[config.mk]
export PLATFORM = asap7
export DESIGN_NAME = logic_unit_pipe
export DESIGN_NICKNAME = d
export VERILOG_FILES = /design/src/rtl/logic_unit_pipe.sv
export SDC_FILE = /design/constraint.sdc
export NUM_CORES = 1
export LEC_CHECK = 0
export ABC_AREA = 1
export BUFFER_PORTS_ARGS = -buffer_cell BUFx4_ASAP7_75t_R
export CAP_MARGIN = 20
export CORE_MARGIN = 0.75
export CORE_UTILIZATION = 56
export CORNER = BC
export CTS_CLUSTER_DIAMETER = 30
export CTS_CLUSTER_SIZE = 10
export DETAILED_ROUTE_END_ITERATION = 7
export PLACE_DENSITY = 0.82
export SETUP_SLACK_MARGIN = 15.0
export SYNTH_ARGS = -nofsm -noshare
export SYNTH_HDL_FRONTEND = slang
export SYNTH_SLANG_ARGS = --single-unit
[constraint.sdc]
# times in ps, capacitances in fF
create_clock -name clk -period 300 [get_ports clk]
set_input_delay 60 -clock clk [delete_from_list [all_inputs] [get_ports clk]]
set_output_delay 60 -clock clk [all_outputs]
set_load 1 [all_outputs]
[src/rtl/logic_unit_pipe.sv]
// rtl/logic_unit_pipe.sv - two-stage AND/OR/XOR/NOT/TEST unit with x86 logic flags and a retired-flags register
module logic_unit_pipe #(
  parameter int W    = 32,
  parameter int TAGW = 4
) (
  input  logic            clk,
  input  logic            rst_n,
  input  logic            flush,
  input  logic            in_valid,
  output logic            in_ready,
  input  logic [2:0]      in_op,
  input  logic [1:0]      in_size,
  input  logic [W-1:0]    in_a,
  input  logic [W-1:0]    in_b,
  input  logic [TAGW-1:0] in_tag,
  output logic            out_valid,
  input  logic            out_ready,
  output logic [W-1:0]    out_result,
  output logic [5:0]      out_flags,
  output logic            out_res_wr,
  output logic            out_flag_wr,
  output logic [TAGW-1:0] out_tag,
  output logic [5:0]      flags_q
);

  localparam logic [2:0] OP_AND  = 3'b000;
  localparam logic [2:0] OP_OR   = 3'b001;
  localparam logic [2:0] OP_XOR  = 3'b010;
  localparam logic [2:0] OP_NOT  = 3'b011;
  localparam logic [2:0] OP_TEST = 3'b100;

  logic            s1_valid;
  logic [2:0]      s1_op;
  logic [1:0]      s1_size;
  logic [TAGW-1:0] s1_tag;
  logic [W-1:0]    s1_res;

  logic            s2_valid;
  logic [W-1:0]    s2_result;
  logic [5:0]      s2_flags;
  logic            s2_res_wr;
  logic            s2_flag_wr;
  logic [TAGW-1:0] s2_tag;

  logic            s2_adv;
  logic            s1_adv;
  logic [W-1:0]    raw;
  logic [W-1:0]    mask;
  logic            sf;
  logic            zf;
  logic            pf;
  logic            res_wr;
  logic            flag_wr;

  assign s2_adv   = !s2_valid || out_ready;
  assign s1_adv   = !s1_valid || s2_adv;
  assign in_ready = s1_adv;

  always_comb begin
    raw = '0;
    case (in_op)
      OP_AND, OP_TEST: raw = in_a & in_b;
      OP_OR:           raw = in_a | in_b;
      OP_XOR:          raw = in_a ^ in_b;
      OP_NOT:          raw = ~in_a;
      default:         raw = '0;
    endcase
  end

  always_comb begin
    mask = '0;
    case (in_size)
      2'b00:   mask[7:0]  = '1;
      2'b01:   mask[15:0] = '1;
      2'b10:   mask[31:0] = '1;
      default: mask       = '1;
    endcase
  end

  // Flags are derived from the already-masked S1 result so S2 only registers them.
  always_comb begin
    sf = 1'b0;
    case (s1_size)
      2'b00:   sf = s1_res[7];
      2'b01:   sf = s1_res[15];
      2'b10:   sf = s1_res[31];
      default: sf = s1_res[W-1];
    endcase
    zf = (s1_res == '0);
    pf = ~^s1_res[7:0];
  end

  always_comb begin
    res_wr  = 1'b0;
    flag_wr = 1'b0;
    case (s1_op)
      OP_AND, OP_OR, OP_XOR: begin
        res_wr  = 1'b1;
        flag_wr = 1'b1;
      end
      OP_TEST: flag_wr = 1'b1;
      OP_NOT:  res_wr  = 1'b1;
      default: ;
    endcase
  end

  always_ff @(posedge clk or negedge rst_n) begin
    if (!rst_n) begin
      s1_valid <= 1'b0;
      s1_op    <= '0;
      s1_size  <= '0;
      s1_tag   <= '0;
      s1_res   <= '0;
    end else if (flush) begin
      s1_valid <= 1'b0;
    end else if (s1_adv) begin
      s1_valid <= in_valid;
      if (in_valid) begin
        s1_op   <= in_op;
        s1_size <= in_size;
        s1_tag  <= in_tag;
        s1_res  <= raw & mask;
      end
    end
  end

  always_ff @(posedge clk or negedge rst_n) begin
    if (!rst_n) begin
      s2_valid   <= 1'b0;
      s2_result  <= '0;
      s2_flags   <= '0;
      s2_res_wr  <= 1'b0;
      s2_flag_wr <= 1'b0;
      s2_tag     <= '0;
    end else if (flush) begin
      s2_valid <= 1'b0;
    end else if (s2_adv) begin
      s2_valid <= s1_valid;
      if (s1_valid) begin
        s2_result  <= s1_res;
        s2_flags   <= {1'b0, sf, zf, 1'b0, pf, 1'b0};
        s2_res_wr  <= res_wr;
        s2_flag_wr <= flag_wr;
        s2_tag     <= s1_tag;
      end
    end
  end

  // A retiring op commits even when flush is raised in the same cycle.
  always_ff @(posedge clk or negedge rst_n) begin
    if (!rst_n) begin
      flags_q <= '0;
    end else if (s2_valid && out_ready && s2_flag_wr) begin
      flags_q <= s2_flags;
    end
  end

  assign out_valid   = s2_valid;
  assign out_result  = s2_result;
  assign out_flags   = s2_flags;
  assign out_res_wr  = s2_res_wr;
  assign out_flag_wr = s2_flag_wr;
  assign out_tag     = s2_tag;

endmodule
After elaboration in Yosys (flattened, before gate mapping). Index checks and enable logic that the tools add are counted.

Output and inout bits: 52. Register bits: 87.

Reductions and logical operators: 20. Eq/ne operators: 10. Multiplexer cells: 10. Bitwise logic cells: 6.

Operator list (count): case mux 32 bit (4 select lines) (1); bitwise AND 32 bit (2); logical NOT 32 bit (1); inverter 32 bit (1); OR 32 bit (1); XOR 32 bit (1); 2-to-1 mux 16 bit (1); equality test 3 x 2 -> 1 bit, second input constant (4); 2-to-1 mux 8 bit (1); OR reduction 4 bit (2); XNOR reduction 8 bit (1); equality test 3 x 1 -> 1 bit, second input constant (2); equality test 3 bit, second input constant (2); logical NOT 3 bit (2); 2-to-1 mux 1 bit (6); AND reduction 3 bit (2); equality test 2 x 1 -> 1 bit, second input constant (2); logical NOT 2 bit (2); nonzero test 2 bit (2); OR reduction 2 bit (2); logical AND 1 bit (2); logical NOT 1 bit (2); logical OR 1 bit (2); case mux 1 bit (2 select lines) (1); inverter 1 bit (1).

Longest topological paths before layout. Gate-level depths: netlist of the first run.

Depth after elaboration: 5. Mapped depth: 8.

Worst setup path before layout of the first run. OpenSTA, ideal clock, no wires.

Kind: in2reg. Start: input port out_ready. End: register s1_res[22]. Stages on the path: 7. Setup slack: 115.9 ps. Required time: 285.1 ps. Arrival: 169.2 ps. Library setup time: 14.9 ps. Path through: NOR2x2 -> NAND2x2 -> NAND2x2 -> NOR2x2 -> BUFx6f -> OAI21x1 -> NAND2x1.

Word-level cells in the longest chain between the ends: 3.

RTL lines: start, declared (line 17) `input logic out_ready,`; logical OR 1 bit (line 55) `assign s2_adv = !s2_valid || out_ready;`; logical OR 1 bit (line 56) `assign s1_adv = !s1_valid || s2_adv;`; AND reduction 3 bit (no line); end signal, assigned (line 122) `s1_res <= raw & mask;`; end, declared (line 36) `logic [W-1:0] s1_res;`.

No other way between the ends. A chain may end at the register's enable or synchronous reset.

Final worst setup path of the first run.
Start: register s2_valid (netlist: out_valid). End: output port in_ready.

Word-level cells in the longest chain between the ends: 3.

RTL lines: start, declared (line 38) `logic s2_valid;`; start signal, assigned (line 138) `s2_valid <= s1_valid;`; logical NOT 1 bit (line 55); logical OR 1 bit (line 55); logical OR 1 bit (line 56); end, declared (line 10) `output logic in_ready,`.

No other way between the ends.

==> key figures, run 1 <==
Critical path
  • CP Launch Point: out_valid
  • Crit path capture type: output port
  • Worst Path Arrival: 193 ps
  • Slowest stage cell, crit path: DFFASRHQNx1
  • Reg2reg end: s1_res[24]
  • Critical path class: reg2out
  • Worst reg2reg setup slack: 99 ps
  • Crit path capture: in_ready
  • Crit Path Max Fanout: 26
  • CP max stage delay: 50 ps
  • Worst EP required: 240 ps
  • Crit-path cells: NOR2x2 > NAND2x2 > BUFx3 > BUFx4
  • Cells on worst reg2reg path: 6
  • CP Launch Type: flop
  • Reg2reg start: out_valid

Timing
  • Tcrit/Tclk final: 0.842
  • Measured slew at the worst slew-check pin: 175 ps
  • Relative slew slack: 0.454
  • Max-slew violation count: 0
  • Final hold vios: 0
  • Worst Clk Skew: 3.92 ps
  • Worst Slack Setup Final: 47.5 ps
  • Fin crit period: 253 ps
  • Hold WS: 30.1 ps
  • Final setup fails: 0
  • RSZ-0062 raised after global routing: false
  • Max Fclk: 3960 MHz
  • Sum Neg Setup Slack: 0 ps

Clock network
  • Total setup buffers inserted after CTS: 0
  • Clock Sink Count: 87
  • Htree depth: 3
  • Clk Latency, worst-skew pair: 49 ps
  • TritonCTS clock tree: built
  • # resized after CTS: 0
  • Root buf cell: BUFx4
  • CTS Buf Count: 9
  • Clock buffer depth: 2
  • CTS Hold Bufs: 0
  • Clk slew on worst S/H paths: 20 ps

Placement
  • Gp weighted congestion: 0.609
  • Inst Count DP: 930
  • Dpl ws: 56.9 ps
  • DP HPWL: 1300 um
  • DP Area: 104 um2
  • Port Buf Inserts: 123

Power and ir drop
  • Peak supply drop: 3.91 mV
  • NetSw: 432 uW
  • Clock share of power: 0.216
  • Power per cell area: 11,800 nW/um2
  • Sw Share: 0.348
  • Gate power share: 0.388
  • Lkg Pwr: 0.0579 uW
  • Internal power: 809 uW
  • Sequential power share: 0.396

Floorplan
  • Chip height: 13.9 um
  • DIE WIDTH: 13.9 um
  • Initial Util: 0.574
  • Top-Level Pins: 130
  • FP Rows: 45
  • Core area: 150 um2
  • Die area: 193 um2

Synth
  • Most used DFF post-synth: DFFASRHQNx1
  • Post-synthesis async set-or-reset flop share: 1.00
  • Yosys top cell by area: DFFASRHQNx1
  • Synth area leaders: DFFASRHQNx1, NAND2x1, AO21x1
  • Post-synthesis cell area: 86.2 um2
  • Syn Inst Count: 653
  • #FFs+latches synth: 87
  • Total number of yosys warnings: 1
  • Mean Syn Cell Area: 0.132 um2
  • Most frequent cells after synthesis: NAND2x1, DFFASRHQNx1, AO21x1
  • Seq/Total Area, Yosys: 0.383
  • Cell variety after synth: 25
  • Most common cell in the netlist: NAND2x1
  • Yosys top cell area share: 0.383

Layout
  • Final std cells w/o fill: 946
  • Finished Cell Area: 105 um2
  • Final net count: 929
  • # diodes: 0
  • Layout fillers: 800
  • Share of cells above drive strength 1: 0.279
  • Layout area overhead: 22.3%

Drt
  • Final ANT Viol Nets: 0
  • M4 wire length: 165 um
  • Drt pass-1 iters: 4
  • DRC viols: 0
  • Total number of vias: 6,076
  • Total wire length: 1640 um
  • Wire per inst: 1.73 um
  • DR iter-0 viols: 116
  • M3 wire len: 769 um
  • Via/cell ratio: 6.42
  • M2 wire length: 647 um

GRT
  • Largest net degree at the start of global routing: 88
  • Total GRT Usage: 0.107
  • First-pass GRT wire length: 2660 um
  • Vias in the first global route: 5,702
  • GRT overflow: 0

Hold path
  • Min-Delay Path Class: in2reg

Run status
  • Status: complete, no violations

Flow run
  • Maxcap violations: 0
-- worst min path at each step --
stage	from	end	slack [ps]	cells past startpoint
2_1_floorplan	out_result[25]	out_result[25]	38	1
3_3_place_gp	out_result[25]	out_result[25]	41	1
3_5_place_dp	out_result[25]	out_result[25]	41	1
4_1_cts	in_tag[3]	s1_tag[3]	28	2
5_1_grt	in_tag[3]	s1_tag[3]	27	2
6_report	in_tag[3]	s1_tag[3]	30	2
-- sequential cells by signal, summed over array words and instances, names as in the netlist --
signal and count:
s1_op 3, out_flag_wr 1, out_flags 3, s1_size 2, s1_tag 4, out_valid 1
s1_res 32, s1_valid 1, out_tag 4, flags_q 3, out_result 32, out_res_wr 1
-- metrics by stage --
| stage | util | power, uW |
|---|---|---|
| global route | 0.701 | 1280 |
| floorplan | - | 802 |
| CTS | 0.701 | 1240 |
| global placement | 0.690 | 976 |
| finish | 0.701 | 1240 |
| detailed placement | 0.690 | 983 |
-- layout by cell type, fill, tap and decap left out, types with 2 or more instances in the layout --
cell and n:
NOR2x1 53, AO21x1 77, NAND3x1 24, DFFASRHQNx1 87, NOR2x2 2, NAND2x2 2
INVx1 60, AND4x1 2, OA21x2 7, BUFx4 132, BUFx3 7, AND2x2 12
INVx4 3, AND3x1 16, NAND2x1 134, BUFx6f 4, NOR3x1 9, TIEHIx1 87
OAI21x1 50, OR2x2 32, AOI21x1 10, INVx3 2, TIELOx1 6, XOR2x2 31
-- layer usage --
metal  share of wire  track usage
M2              0.39        0.267
M3              0.47        0.200
M7                 0            0
M4              0.10       0.0237
M6                 0            0
M5             0.036       0.0336
-- worst max-delay path, delay by kind of cell, from the launching register on --
kind / cells / cell delay (ps)
flip-flops: 1 / 50
buffers and inverters: 2 / 57
AND/OR/NAND/NOR: 2 / 31
-- final cells by class --
| class | count | area [um2] | area share |
|---|---|---|---|
| Multi-Input combinational cell | 465 | 47.6 | 0.452 |
| Tie cell | 93 | 4.07 | 0.0386 |
| Tap cell | 90 | 2.62 | 0.0249 |
| Inverter | 61 | 2.68 | 0.0255 |
| Clock buffer | 10 | 1.15 | 0.0109 |
| Sequential cell | 87 | 33.0 | 0.313 |
| Timing Repair Buffer | 134 | 13.7 | 0.130 |
| Clock inverter | 6 | 0.510 | 0.00484 |
-- power by group through the flow --
stage	registers (uW)	clock network, uW	logic, uW
6_report	492	268	482
5_1_grt	496	280	503
4_1_cts	492	269	483
3_5_place_dp	502	0	481
3_3_place_gp	501	0	475
2_1_floorplan	492	0	309
-- cells by family after synthesis --
group,after synthesis,synth area share
buffers and inverters,99,0.0639
AO/OA/AOI/OAI,145,0.169
XOR/XNOR,31,0.0577
AND/OR/NAND/NOR,288,0.324
adder cells (fa/ha/maj),1,0.00152
flip-flops,87,0.383
other,2,0.00101
Power figures use the tool's default switching activity.
==> run 2, diff against run 1 <==
--- a/config.mk
+++ b/config.mk
@@ -9,12 +9,12 @@
 export BUFFER_PORTS_ARGS = -buffer_cell BUFx4_ASAP7_75t_R
 export CAP_MARGIN = 20
 export CORE_MARGIN = 0.75
-export CORE_UTILIZATION = 56
+export CORE_UTILIZATION = 51
 export CORNER = BC
 export CTS_CLUSTER_DIAMETER = 30
 export CTS_CLUSTER_SIZE = 10
 export DETAILED_ROUTE_END_ITERATION = 7
-export PLACE_DENSITY = 0.82
+export PLACE_DENSITY = 0.78
 export SETUP_SLACK_MARGIN = 15.0
 export SYNTH_ARGS = -nofsm -noshare
 export SYNTH_HDL_FRONTEND = slang
==> constraint.sdc (replaced) <==
# times in ps, capacitances in fF
create_clock -name clk -period 209 [get_ports clk]
set_input_delay 41.8 -clock clk [delete_from_list [all_inputs] [get_ports clk]]
set_output_delay 41.8 -clock clk [all_outputs]
set_load 1 [all_outputs]
==> run 2 against run 1 <==
Net effect:
- sequential power grew 43%
- die area up 8.7%
- sequential share of layout area fell by 0.51 points
- cell count grew 1.5%
- final area is 1.7% higher
- routed wire length increased by 1.0%
- clock skew is 0.56 ps lower
- critical path depth is the same
- total power is 46% higher
- highest routed layer unchanged
==> key figures, run 2 (synthesis results as in run 1) <==
Run status
  • Status: complete, no violations

Timing
  • Fin crit period: 194 ps
  • Max-slew violation count: 0
  • Final setup fails: 0
  • Worst Slack Setup Final: 14.7 ps
  • Measured slew at the worst slew-check pin: 70.0 ps
  • Relative slew slack: 0.781
  • RSZ-0062 raised after global routing: true
  • Sum Neg Setup Slack: 0 ps
  • Worst Clk Skew: 3.36 ps
  • Final hold vios: 0
  • Tcrit/Tclk final: 0.930
  • Max Fclk: 5150 MHz

Drt
  • Drt pass-1 iters: 4
  • Total number of vias: 6,033
  • Via/cell ratio: 6.28
  • DR iter-0 viols: 156
  • Wire per inst: 1.73 um
  • Total wire length: 1660 um
  • DRC viols: 0
  • Final ANT Viol Nets: 0

GRT
  • Vias in the first global route: 5,823
  • Total GRT Usage: 0.0985
  • GRT overflow: 0
  • First-pass GRT wire length: 2690 um
  • Largest net degree at the start of global routing: 41

Layout
  • Most frequent cells in the layout: NAND2x1, BUFx4, DFFASRHQNx1, TIEHIx1, AO21x1
  • Commonest non-fill, non-tap cell in the layout: NAND2x1
  • Layout area overhead: 24.3%
  • Post-layout util: 0.651
  • Layout fillers: 900
  • Final net count: 939
  • # diodes: 0
  • Share of cells above drive strength 1: 0.288

Floorplan
  • FP Rows: 47
  • Die area: 210 um2
  • Top-Level Pins: 130
  • Core area: 164 um2
  • DIE WIDTH: 14.5 um
  • Initial Util: 0.524
  • Chip height: 14.5 um

Placement
  • Dpl ws: 20.9 ps
  • Gp weighted congestion: 0.549
  • DP HPWL: 1280 um
  • Port Buf Inserts: 123

Clock network
  • CTS Buf Count: 9
  • Clock buffer depth: 2
  • Clock Sink Count: 87
  • Htree depth: 3
  • TritonCTS clock tree: built
  • Clk slew on worst S/H paths: 21 ps
  • Clk Latency, worst-skew pair: 49 ps
  • Root buf cell: BUFx4

Critical path
  • Slowest stage cell, crit path: DFFASRHQNx1
  • Crit Path Max Fanout: 2
  • CP max stage delay: 51 ps
  • Worst Path Arrival: 153 ps
  • Crit-path cells: NOR2x2 > NAND2x2 > BUFx12f > BUFx6f
  • Crit path capture type: output port
  • Worst EP required: 167 ps
  • Critical path class: reg2out
  • CP Launch Type: flop

Power and ir drop
  • Power per cell area: 16,900 nW/um2
  • Design Power: 1810 uW
  • Lkg Pwr: 0.0602 uW
  • Peak supply drop: 5.85 mV

Flow run
  • Maxcap violations: 0

Hold path
  • Min-Delay Path Class: in2async
==> run 2: metal layers <==
layer	global-route usage	wire, um
M7	0	0
M6	0	0
M5	0.0291	57
M4	0.0248	170
M3	0.196	814
M2	0.233	616
==> run 2: worst paths after layout <==
kind	depth (start not counted)	startpoint	slack (ps)	to
max in group asynchronous	3	rst_n	132	out_result[12]
worst min-delay path	2	rst_n	10	s1_res[6]
min in group clk	2	in_tag[3]	10	s1_tag[3]
worst min register to register	1	out_flags[4]	41	out_flags[4]
worst max register to register	8	out_valid	15	out_result[13]
worst max-delay path	4	out_valid	15	in_ready
==> run 2: timing repair <==
action / in CTS / in global routing
pin swaps: 2 / 0
gates cloned: 1 / 0
setup buffers: 3 / 2
setup endpoints to repair: 1 / 26
hold buffers: 1 / 0
gates resized for setup: 3 / 4
endpoints found under the hold margin: 3 / 0
==> run 2: power by group <==
group	internal, uW	switching (uW)
Combinational	386	312
Sequential	627	75.6
Clock	174	233
Total	1190	621
==> run 2: final cells by class <==
type                       count  area [um2]  share of cell area
multi-input combinational    465        47.6               0.444
sequential                    87        33.0               0.308
timing repair buffer         144        15.3               0.142
tie                           93        4.07              0.0380
tap                           94        2.74              0.0256
inverter                      61        2.68              0.0250
clock buffer                  11        1.33              0.0124
clock inverter                 5       0.467             0.00435
==> run 2: through the flow <==
step	instances	hold slack, ps	area [um2]
finish	960	10.2	107
global route	960	7.98	107
CTS	958	9.58	107
detailed placement	937	40.5	104
global placement	937	40.1	104
floorplan	744	24.9	90.2
==> run 2: worst max-delay path: cells and delay by family (launching register included) <==
family | cells | cell delay (ps)
buf+inv | 2 | 24
simple gates | 2 | 28
flops | 1 | 51
==> run 3, diff against run 2 <==
--- a/config.mk
+++ b/config.mk
@@ -11,7 +11,6 @@
 export CORE_MARGIN = 0.75
 export CORE_UTILIZATION = 51
 export CORNER = BC
-export CTS_CLUSTER_DIAMETER = 30
 export CTS_CLUSTER_SIZE = 10
 export DETAILED_ROUTE_END_ITERATION = 7
 export PLACE_DENSITY = 0.78
==> constraint.sdc (replaced) <==
# times in ps, capacitances in fF
create_clock -name clk -period 209 [get_ports clk]
set_input_delay 41.8 -clock clk [delete_from_list [all_inputs] [get_ports clk]]
set_output_delay 41.8 -clock clk [all_outputs]
set_load 0.5 [all_outputs]
==> run 3 against run 2 <==
Net effect:
- clock skew grew 0.55 ps
- setup slack gained 1.0 ps
- clock power shrank 12%
==> key figures, run 3 (synthesis results as in run 1) <==
Drt
  • DR iter-0 viols: 169
  • Total number of vias: 6,104
  • Final ANT Viol Nets: 0
  • Via/cell ratio: 6.36
  • DRC viols: 0
  • Total wire length: 1680 um
  • Drt pass-1 iters: 4
  • Wire per inst: 1.75 um

Timing
  • Final setup fails: 0
  • Worst Clk Skew: 3.91 ps
  • Final hold vios: 0
  • Sum Neg Setup Slack: 0 ps
  • Max Fclk: 5170 MHz
  • RSZ-0062 raised after global routing: true
  • Measured slew at the worst slew-check pin: 77.6 ps
  • Relative slew slack: 0.757
  • Max-slew violation count: 0
  • Tcrit/Tclk final: 0.925
  • Fin crit period: 193 ps

Floorplan
  • DIE WIDTH: 14.5 um
  • FP Rows: 47
  • Initial Util: 0.524
  • Top-Level Pins: 130
  • Chip height: 14.5 um
  • Core area: 164 um2
  • Die area: 210 um2

Critical path
  • Critical path class: reg2out
  • CP Launch Point: out_valid
  • Crit path capture type: output port
  • Worst EP required: 167 ps
  • Crit path capture: in_ready
  • Crit Path Max Fanout: 2
  • Worst Path Arrival: 151 ps
  • Reg2reg start: out_valid
  • Reg2reg end: s1_res[5]
  • Worst reg2reg setup slack: 17 ps
  • CP Launch Type: flop
  • Cells on worst reg2reg path: 7

Placement
  • Gp weighted congestion: 0.535
  • Port Buf Inserts: 123
  • DP HPWL: 1310 um

Layout
  • Layout area overhead: 24.1%
  • Layout fillers: 885
  • Commonest non-fill, non-tap cell in the layout: NAND2x1
  • # diodes: 0
  • Most frequent cells in the layout: NAND2x1, BUFx4, DFFASRHQNx1, TIEHIx1, AO21x1
  • Share of cells above drive strength 1: 0.288
  • Final net count: 939

Flow run
  • Maxcap violations: 0

Clock network
  • Clk Latency, worst-skew pair: 49 ps
  • Htree depth: 3
  • Clk slew on worst S/H paths: 22 ps
  • Clock buffer depth: 2
  • Clock Sink Count: 87
  • Root buf cell: BUFx4
  • CTS Buf Count: 9
  • TritonCTS clock tree: built

GRT
  • Vias in the first global route: 5,898
  • Total GRT Usage: 0.100
  • GRT overflow: 0
  • First-pass GRT wire length: 2740 um
  • Largest net degree at the start of global routing: 35

Power and ir drop
  • Design Power: 1740 uW
  • Power per cell area: 16,300 nW/um2
  • Peak supply drop: 5.34 mV
  • Lkg Pwr: 0.0598 uW

Hold path
  • Min-Delay Path Class: in2async

Run status
  • Status: complete, no violations
==> run 3: worst min-delay path by stage <==
stage                                 to  slack [ps]  cells past startpoint
after floorplan               flags_q[1]          25                      0
after global placement      out_flags[4]          40                      1
after detailed placement  out_result[25]          41                      1
after CTS                      s1_tag[3]          10                      2
after global routing           s1_res[6]           7                      2
final                          s1_res[6]           8                      2
==> run 3: timing repair <==
item / 4_1_cts / 5_1_grt
gates resized for setup: 4 / 2
hold buffers: 1 / 0
endpoints found under the hold margin: 2 / 0
endpoints found under the setup margin: 1 / 20
setup buffers: 3 / 1
gates cloned: 1 / 0
pin swaps: 2 / 2
==> run 3: critical path, cell delays in order, from the launching register on <==
cell	delay [ps]
DFFASRHQNx1	51
NOR2x2	15
NAND2x2	13
BUFx12f	14
BUFx6f	10
==> run 3: metrics by stage <==
step / instance area [um2] / worst slack, ps / hold WS, ps / std cells / util
CTS: 107 / 15.1 / 9.55 / 959 / 0.649
finish: 107 / 15.7 / 7.86 / 960 / 0.651
detailed placement: 104 / 21.8 / 41.4 / 938 / 0.635
floorplan: 90.2 / 32.3 / 24.9 / 744 / -
global route: 107 / 10.9 / 6.79 / 960 / 0.651
global placement: 104 / 23.8 / 40.3 / 938 / 0.635
==> run 3: layer usage <==
layer	global-route usage	routed length, um	vias up
M1	-	-	2385
M2	0.239	620	3264
M3	0.197	814	384
M4	0.0231	170	71
M5	0.0324	69	0
M6	0	0	0
M7	0	0	-
==> run 3: area by class of cell <==
cell class,instances,area [um2],share of cell area
Sequential cell,87,33.0,0.308
Inverter,61,2.68,0.0251
Clock buffer,10,0.991,0.00927
Multi-Input combinational cell,465,47.6,0.445
Tie cell,93,4.07,0.0380
Clock inverter,6,0.744,0.00695
Timing Repair Buffer,144,15.2,0.142
Tap cell,94,2.74,0.0256
==> run 3: where the power goes <==
part	leakage, uW	switching (uW)	total [uW]	internal [uW]
logic	0.0490	297	682	385
registers	0.00964	76.7	703	627
clock network	0.00113	229	358	129
